<file path="src/rtl/instr_fetch_unit_pkg.sv">
// Shared definitions for the instruction fetch unit: instruction field layout,
// datapath width, default reset PC, fetch FSM states and the prefetch entry format.
package instr_fetch_unit_pkg;

  localparam int XLEN = 16;
  localparam logic [XLEN-1:0] RESET_PC_DEFAULT = 16'h0000;

  // Instruction field positions: {opcode, rs, rt, rd, funct}, or imm in the low byte
  localparam int OPC_MSB   = 15;
  localparam int OPC_LSB   = 14;
  localparam int RS_MSB    = 13;
  localparam int RS_LSB    = 11;
  localparam int RT_MSB    = 10;
  localparam int RT_LSB    = 8;
  localparam int RD_MSB    = 7;
  localparam int RD_LSB    = 5;
  localparam int FUNCT_MSB = 4;
  localparam int FUNCT_LSB = 0;
  localparam int IMM_MSB   = 7;
  localparam int IMM_LSB   = 0;

  typedef enum logic [1:0] {
    IDLE    = 2'd0,
    WAIT    = 2'd1,
    DISCARD = 2'd2
  } fetch_state_t;

  typedef struct packed {
    logic [XLEN-1:0] pc;
    logic [XLEN-1:0] instr;
  } fetch_entry_t;

  function automatic logic [OPC_MSB-OPC_LSB:0] instr_opcode(input logic [XLEN-1:0] word);
    return word[OPC_MSB:OPC_LSB];
  endfunction

endpackage

</file>
<file path="src/rtl/instr_fetch_unit_fetch_fifo.sv">
// Prefetch buffer of {pc, instr} entries. Flush empties the buffer and wins over a
// same-cycle push; the head reads as zero while the buffer is empty.
module fetch_fifo
  import instr_fetch_unit_pkg::*;
#(
  parameter int DEPTH = 2,
  localparam int AW = $clog2(DEPTH),
  localparam int CW = AW + 1
) (
  input  logic          clk,
  input  logic          rst_n,
  input  logic          push,
  input  fetch_entry_t  push_entry,
  input  logic          pop,
  input  logic          flush,
  output fetch_entry_t  head_entry,
  output logic [CW-1:0] count,
  output logic          full,
  output logic          empty
);

  fetch_entry_t mem [DEPTH];
  logic [AW-1:0] wr_ptr_reg;
  logic [AW-1:0] rd_ptr_reg;
  logic [CW-1:0] count_reg;
  logic          push_ok;
  logic          pop_ok;

  assign empty   = (count_reg == '0);
  assign full    = (count_reg == CW'(DEPTH));
  assign count   = count_reg;
  // A push into a full buffer is only legal when the head leaves in the same cycle
  assign push_ok = push && (!full || pop);
  assign pop_ok  = pop && !empty;

  always_ff @(posedge clk or negedge rst_n) begin
    if (!rst_n) begin
      wr_ptr_reg <= '0;
      rd_ptr_reg <= '0;
      count_reg  <= '0;
    end else if (flush) begin
      wr_ptr_reg <= '0;
      rd_ptr_reg <= '0;
      count_reg  <= '0;
    end else begin
      if (push_ok) wr_ptr_reg <= wr_ptr_reg + AW'(1);
      if (pop_ok)  rd_ptr_reg <= rd_ptr_reg + AW'(1);
      count_reg <= count_reg + CW'(push_ok) - CW'(pop_ok);
    end
  end

  always_ff @(posedge clk) begin
    if (push_ok && !flush) mem[wr_ptr_reg] <= push_entry;
  end

  assign head_entry = empty ? '0 : mem[rd_ptr_reg];

endmodule

</file>
<file path="src/rtl/instr_fetch_unit.sv">
// Program counter and fetch sequencer: one outstanding req/ack fetch at a time,
// results queued in a prefetch buffer, redirects flush the buffer and drop in-flight data.
module instr_fetch_unit
  import instr_fetch_unit_pkg::*;
#(
  parameter int          DEPTH    = 2,
  parameter logic [15:0] RESET_PC = RESET_PC_DEFAULT,
  parameter int          PC_INC   = 2
) (
  input  logic        clk,
  input  logic        rst_n,
  input  logic        fetch_en,
  output logic        imem_req,
  output logic [15:0] imem_addr,
  input  logic        imem_ack,
  input  logic [15:0] imem_rdata,
  input  logic        redirect_valid,
  input  logic [15:0] redirect_pc,
  output logic        instr_valid,
  output logic [15:0] instr,
  output logic [15:0] instr_pc,
  input  logic        instr_ready
);

  localparam int          CW      = $clog2(DEPTH) + 1;
  localparam logic [15:0] PC_STEP = 16'(PC_INC);

  fetch_state_t  state_reg, state_next;
  logic [15:0]   fetch_pc_reg, fetch_pc_next;
  logic [15:0]   addr_reg, addr_next;
  logic          push;
  logic          pop;
  logic          fifo_full;
  logic          fifo_empty;
  logic [CW-1:0] fifo_count;
  logic [CW-1:0] count_after_push;
  fetch_entry_t  head_entry;
  fetch_entry_t  push_entry;

  assign pop  = instr_valid && instr_ready;
  assign push = (state_reg == WAIT) && imem_ack && !redirect_valid;
  // Occupancy once this cycle's response lands, used for back-to-back issue
  assign count_after_push = fifo_count + CW'(1) - CW'(pop);
  assign push_entry = '{pc: fetch_pc_reg, instr: imem_rdata};

  always_ff @(posedge clk or negedge rst_n) begin
    if (!rst_n) begin
      state_reg    <= IDLE;
      fetch_pc_reg <= RESET_PC;
      addr_reg     <= RESET_PC;
    end else begin
      state_reg    <= state_next;
      fetch_pc_reg <= fetch_pc_next;
      addr_reg     <= addr_next;
    end
  end

  always_comb begin
    state_next    = state_reg;
    fetch_pc_next = fetch_pc_reg;
    addr_next     = addr_reg;
    case (state_reg)
      IDLE: begin
        if (redirect_valid) begin
          fetch_pc_next = redirect_pc;
        end else if (fetch_en && (!fifo_full || pop)) begin
          state_next = WAIT;
          addr_next  = fetch_pc_reg;
        end
      end
      WAIT: begin
        if (redirect_valid) begin
          fetch_pc_next = redirect_pc;
          state_next    = imem_ack ? IDLE : DISCARD;
        end else if (imem_ack) begin
          fetch_pc_next = fetch_pc_reg + PC_STEP;
          if (fetch_en && (count_after_push < CW'(DEPTH))) begin
            addr_next = fetch_pc_reg + PC_STEP;
          end else begin
            state_next = IDLE;
          end
        end
      end
      DISCARD: begin
        // Address stays on the abandoned fetch until memory acknowledges it
        if (redirect_valid) fetch_pc_next = redirect_pc;
        if (imem_ack)       state_next    = IDLE;
      end
      default: state_next = IDLE;
    endcase
  end

  fetch_fifo #(
    .DEPTH(DEPTH)
  ) u_fetch_fifo (
    .clk        (clk),
    .rst_n      (rst_n),
    .push       (push),
    .push_entry (push_entry),
    .pop        (pop),
    .flush      (redirect_valid),
    .head_entry (head_entry),
    .count      (fifo_count),
    .full       (fifo_full),
    .empty      (fifo_empty)
  );

  assign imem_req    = (state_reg != IDLE);
  assign imem_addr   = addr_reg;
  assign instr_valid = !fifo_empty;
  assign instr       = head_entry.instr;
  assign instr_pc    = head_entry.pc;

endmodule

</file>
<file path="config.mk">
export PLATFORM = asap7
export DESIGN_NAME = instr_fetch_unit
export DESIGN_NICKNAME = d
export VERILOG_FILES = /design/src/rtl/instr_fetch_unit_pkg.sv /design/src/rtl/instr_fetch_unit_fetch_fifo.sv /design/src/rtl/instr_fetch_unit.sv
export SDC_FILE = /design/constraint.sdc
export NUM_CORES = 1
export LEC_CHECK = 0
export BUFFER_PORTS_ARGS = -buffer_cell BUFx2_ASAP7_75t_R
export CAP_MARGIN = 20
export CORE_ASPECT_RATIO = 1.5
export CORE_MARGIN = 1
export CORE_UTILIZATION = 50
export CORNER = WC
export CTS_CLUSTER_DIAMETER = 30
export DETAILED_ROUTE_END_ITERATION = 10
export PLACE_DENSITY = 0.8
export SKIP_LAST_GASP = 1
export SYNTH_ARGS = -nofsm -noshare
export SYNTH_HDL_FRONTEND = slang
export SYNTH_SLANG_ARGS = --single-unit
export TNS_END_PERCENT = 5
</file>
<file path="constraint.sdc">
# times in ps, capacitances in fF
create_clock -name clk -period 830 [get_ports clk]
set_input_delay 83 -clock clk [delete_from_list [all_inputs] [get_ports clk]]
set_output_delay 83 -clock clk [all_outputs]
set_load 5 [all_outputs]
</file>
==> flow_summary.ini, run 1 <==
[global_routing]
track_usage_pct = 8.45
grt_overflow = 0
grt_start_max_net_pins = 67
grt_pass1_wl_um = 2370
first_global_vias = 5060

[sta]
final_hold_viol_count = 0
drv_slew = 0
finalClockSkew_ps = 9.46
fin_crit_sh_pct = 79.4
setup_tns_ps = 0
tightestPinTransition_ps = 236
slew_headroom_pct = 26.3
post-route-min-period_ps = 659
fmax_ghz = 1.52
rsz0062_at_grt = false
setup_viol = 0

[min_path]
hold_path_class = in2reg

[setup_path]
crit_path_frequent_cell = BUFx2
critPathArrivalTime_ps = 576
cp_num_buf_inv = 2
critPathRequiredTime_ps = 747
path_delay_family = flip-flops
cp_max_fo = 23
critPathLaunchType = flip-flop
crit_slowest_cell = DFFASRHQNx1
worstSetupPathType = reg2out
critical_path.cell_chain = NAND2x1, BUFx2, OA211x2, BUFx2
slowest_delay_ps = 143
crit_path_end_kind = primary output

[die]
num_io_pins = 88
coreArea_um2 = 154
core.rowCount = 56
die_h_um = 17.4
initial_utilization_pct = 51.1
die_area_um2 = 213
chipWidth_um = 12.3

[synthesis]
syn_area_um2 = 78.9
avgSynthCellArea_um2 = 0.128
ys_top_cells_by_area = DFFHQNx1, DFFASRHQNx1, NAND2x1
ys_warn_count = 1
synth_seq_area_share_pct = 41.9
synthCells = 614
yosysTopAreaCellShare_pct = 23.7
synth_top_area_cell = DFFHQNx1
synth-seq-cells = 102
yosysUniqueCellTypes = 36

[cts]
h-tree-depth = 3
clock-root-buffer = BUFx4
clk_path_buf_depth = 2
holdBufCountCts = 1
numCtsBuffers = 9
postCtsSetupBuffers = 0
cts_tree = built
cts_sinks = 102
postCtsResizedCells = 0
clk_latency_ps = 100
path_clk_slew_ps = 52

[flow_run]
cap_violations = 0

[place]
io_buffers = 87
place_area_um2 = 85.0
gp_congestion = 0.526
dp.final_hpwl_um = 1070

[pwr]
p_leak_nw = 971
vdd_drop_max_v = 0.00194
report.power.total_uw = 383
power_density_nw_per_um2 = 4380

[drt]
routed_wl_um = 1470
firstDrtPassIters = 3
routed-wl-m4_um = 142
drt-m2-wl_um = 535
routedWlPerCell_um = 1.84
dr_total_vias = 5364
postRouteAntennaNets = 0
viasPerCell = 6.71
wl_m3_um = 752
drc_errors = 0
top_layer = M5
drtIter0Drc = 113

[layout]
layout-drive-gt1-share_pct = 37.6
fillCellCount = 805
nets = 720
diodes = 0
syn_to_final_growth_pct = 11.0
largest_reg_flops = 64
seqCellArea_um2 = 33.1
final_cell_area_um2 = 87.5
multi_input_area_um2 = 36.9

[outcome]
outcome = finished clean
layout by cell type (no fill, tap or decap), drive strengths merged, types with 4 or more instances in the layout:
cell and n:
DFFHQN 64, NAND2 77, OA21 53, BUF 108, OAI21 5, OR4 7
NOR2 24, OAI22 4, AND2 28, OR3 14, OR2 7, TIEHI 38
AO21 46, INV 71, AOI21 22, DFFASRHQN 38, AND3 12, XNOR2 9
OA211 39, AOI22 4
final cells by class:
| type | count | share of cell area (%) |
|---|---|---|
| timing repair buffer | 98 | 8.24 |
| clock buffer | 10 | 1.55 |
| clock inverter | 6 | 1.27 |
| sequential | 102 | 37.8 |
| multi-input combinational | 366 | 42.2 |
| inverter | 67 | 3.36 |
| tie | 38 | 1.90 |
| tap | 112 | 3.73 |
Yosys cell counts, drive strengths merged:
| cell type | instances |
|---|---|
| OR4 | 7 |
| OA22 | 1 |
| AO22 | 2 |
| OR2 | 7 |
| AO221 | 1 |
| BUF | 78 |
| NOR2 | 24 |
| DFFHQN | 64 |
| OAI21 | 5 |
| OR3 | 14 |
| AOI22 | 4 |
| OA21 | 53 |
| AND2 | 28 |
| TIEHI | 1 |
| AND4 | 3 |
| INV | 67 |
| DFFASRHQN | 38 |
| OR5 | 1 |
| AOI221 | 1 |
| AOI21 | 22 |
| OA211 | 39 |
| AO21 | 46 |
| XOR2 | 3 |
| AND3 | 12 |
| XNOR2 | 9 |
| OAI22 | 4 |
| NAND2 | 77 |
| AOI211 | 1 |
| NOR3 | 2 |
report_power, final:
| group | switching [mW] | leakage (nW) | internal [mW] | total [mW] |
|---|---|---|---|---|
| Clock | 0.0438 | 37.7 | 0.0297 | 0.0736 |
| Sequential | 0.0276 | 282 | 0.166 | 0.194 |
| Combinational | 0.0558 | 651 | 0.0589 | 0.115 |
| Total | 0.127 | 971 | 0.255 | 0.383 |
per-stage QoR:
stage | util [%] | hold WS, ps | setup WS, ps | std cells
2_1_floorplan | - | 54.8 | 354 | 651
3_3_place_gp | 55.1 | 78.8 | 264 | 782
3_5_place_dp | 55.1 | 81.6 | 243 | 782
4_1_cts | 56.7 | 4.65 | 174 | 799
5_1_grt | 56.7 | 1.19 | 150 | 799
6_report | 56.7 | 7.00 | 171 | 799
tightest hold or removal path, delay by kind of cell:
kind	cells	cell delay, ps
AO/OA/AOI/OAI	2	29
buffers and inverters	1	24
routing by layer:
layer	GRT usage [%]	up-vias
M5	2.58	0
M2	18.9	2934
M3	17.4	302
M6	0	0
M1	-	2081
M7	0	-
M4	2.35	47
kinds of logic (layout without fill, tap and decap cells):
kind of cell	Yosys count	after routing	share of synthesized area [%]
other	1	38	0.0554
AND/OR/NAND/NOR	175	175	20.0
flip-flops	102	102	41.9
buffers and inverters	145	181	11.2
XOR/XNOR	12	12	2.46
AO/OA/AOI/OAI	179	179	24.4
path summary, 6_finish.rpt:
kind / cells after the start / slack (ps) / start / endpoint
setup / recovery: 4 / 171 / u_fetch_fifo.count[1]$_DFF_PN0_ / instr_pc[9]
hold / removal: 3 / 7 / redirect_pc[2] / fetch_pc_reg[2]$_DFFE_PN0P_
setup reg to reg: 6 / 230 / state_reg[0]$_DFFE_PN0P_ / u_fetch_fifo.mem[0][31]$_DFFE_PP_
hold reg to reg: 1 / 80 / u_fetch_fifo.mem[0][29]$_DFFE_PP_ / u_fetch_fifo.mem[0][29]$_DFFE_PP_
max in group asynchronous: 3 / 667 / rst_n / fetch_pc_reg[4]$_DFFE_PN0P_
min in group asynchronous: 2 / 9 / rst_n / imem_addr[14]$_DFFE_PN0P_
(Power assumes the default switching activity.)
==> run 2: changes to the inputs <==
==> constraint.sdc (replaced) <==
# times in ps, capacitances in fF
create_clock -name clk -period 625 [get_ports clk]
set_input_delay 62.5 -clock clk [delete_from_list [all_inputs] [get_ports clk]]
set_output_delay 62.5 -clock clk [all_outputs]
set_load 5 [all_outputs]
==> run 2 against run 1 <==
Combinational power is 38% higher. Worst hold slack better by 2.9 ps. Clock skew is 1.4 ps lower. Die area stayed put. Flip-flop and latch count stayed put. Sequential share of layout area is 1.1 points lower. Cell area is 3.1% higher. Largest cell class unchanged.
==> flow_summary.ini, run 2 (synthesis gave the netlist of run 1 again) <==
[global_routing]
first_global_vias = 5128
grt_pass1_wl_um = 2430
grt_overflow = 0
track_usage_pct = 8.69
grt_start_max_net_pins = 57

[layout]
diodes = 0
fin_util_pct = 58.5
final_cell_mix = BUFx2, NAND2x1, INVx1, DFFHQNx1, OA21x2
largest_reg_flops = 64
mostFrequentLayoutCell = BUFx2
nets = 752
layout-drive-gt1-share_pct = 40.3
syn_to_final_growth_pct = 14.4

[sta]
setup_viol = 0
fmax_ghz = 1.73
finalClockSkew_ps = 8.04
post-route-min-period_ps = 579
tightestPinTransition_ps = 249
fin_crit_sh_pct = 92.7
final_hold_viol_count = 0
slew_headroom_pct = 22.0
rsz0062_at_grt = false
drv_slew = 0
setup_tns_ps = 0

[setup_path]
worstSetupPathType = reg2out
cp_max_fo = 31
crit_path_end_kind = primary output
r2r_end = fetch_pc_reg[15]$_DFFE_PN0P_
crit_slowest_cell = DFFASRHQNx1
path_delay_family = buffers and inverters
crit_path_frequent_cell = BUFx2
rr_startpoint = fetch_pc_reg[4]$_DFFE_PN0P_
rrSetupSlack_ps = 114
slowest_delay_ps = 141
r2r_cells = 5
critPathRequiredTime_ps = 563
critPathLaunchType = flip-flop
critPathArrivalTime_ps = 517
critical_path.cell_chain = NAND2x1, BUFx2, OA211x2, BUFx2
cp_num_buf_inv = 2

[drt]
firstDrtPassIters = 2
drtIter0Drc = 111
routedWlPerCell_um = 1.83
postRouteAntennaNets = 0
routed_wl_um = 1520
viasPerCell = 6.60
drc_errors = 0
dr_total_vias = 5488

[outcome]
outcome = finished clean

[pwr]
power_density_nw_per_um2 = 5750
vdd_drop_max_v = 0.00261
p_leak_nw = 1020

[cts]
numCtsBuffers = 9
path_clk_slew_ps = 48
cts_sinks = 102
postCtsSetupBuffers = 0
clk_latency_ps = 99
clock-root-buffer = BUFx4
clk_path_buf_depth = 2
h-tree-depth = 3
cts_tree = built

[flow_run]
cap_violations = 0

[place]
dp.final_hpwl_um = 1090
gp_congestion = 0.527
io_buffers = 87

[die]
coreArea_um2 = 154
die_area_um2 = 213
core.rowCount = 56
die_h_um = 17.4
chipWidth_um = 12.3
num_io_pins = 88
initial_utilization_pct = 51.1

[min_path]
hold_path_class = in2reg
hold_end = u_fetch_fifo.count[0]$_DFF_PN0_
holdPathStages = 3
hp-start = redirect_valid
==> run 2: routing by layer <==
layer,routed length (um),global-route usage [%],part of all wire [%]
M2,539,18.9,36
M3,794,18.5,52
M4,144,2.84,9.5
M5,37,2.04,2.4
M6,0,0,0
M7,0,0,0
==> run 2: final cells by class <==
class / count / area, um2
clock buffer: 11 / 1.79
inverter: 67 / 2.95
sequential: 102 / 33.1
clock inverter: 5 / 0.933
fill: 852 / 64.0
tap: 112 / 3.27
multi-input combinational: 366 / 36.9
tie: 38 / 1.66
timing repair buffer: 130 / 9.68
==> run 2: timing repair <==
item | 4_1_cts | 5_1_grt
hold buffers | 26 | 0
hold endpoints to repair | 43 | 0
gates resized for setup | 0 | 0
==> run 2: metrics by stage <==
stage	total power [mW]	setup WS (ps)	hold WS, ps	area, um2	std cells
3_3_place_gp	0.413	129	78.6	85.6	789
6_report	0.519	45.7	9.91	90.3	831
3_5_place_dp	0.417	123	80.2	85.6	789
5_1_grt	0.535	20.3	4.05	90.3	831
4_1_cts	0.520	43.0	7.32	90.3	831
2_1_floorplan	0.392	149	34.3	80.5	651
==> run 2: how the worst max path moves through the flow <==
| stage | cells past startpoint | slack, ps | endpoint | startpoint |
|---|---|---|---|---|
| after global routing | 4 | 20 | instr_pc[7] | u_fetch_fifo.count[1]$_DFF_PN0_ |
| after detailed placement | 5 | 123 | fetch_pc_reg[15]$_DFFE_PN0P_ | fetch_pc_reg[4]$_DFFE_PN0P_ |
| after CTS | 4 | 43 | instr_pc[7] | u_fetch_fifo.count[1]$_DFF_PN0_ |
| after global placement | 5 | 129 | imem_addr[14]$_DFFE_PN0P_ | fetch_pc_reg[4]$_DFFE_PN0P_ |
| final | 4 | 46 | instr_pc[7] | u_fetch_fifo.count[1]$_DFF_PN0_ |
| after floorplan | 6 | 149 | imem_addr[14]$_DFFE_PN0P_ | fetch_pc_reg[4]$_DFFE_PN0P_ |
==> run 2: worst reg2reg max path: cells and delay by family, from the launching register on <==
family           cells  stage delay [ps]
AND/OR/NAND/NOR      3              273
flip-flops           1              139
XOR/XNOR             1               42
AO/OA/AOI/OAI        1               26
==> run 2: where the power goes <==
group	switching (mW)	internal (mW)	total, mW	leakage (nW)
sequential	0.0339	0.221	0.255	282
combinational	0.0776	0.0809	0.159	693
clock	0.0551	0.0499	0.105	43.4
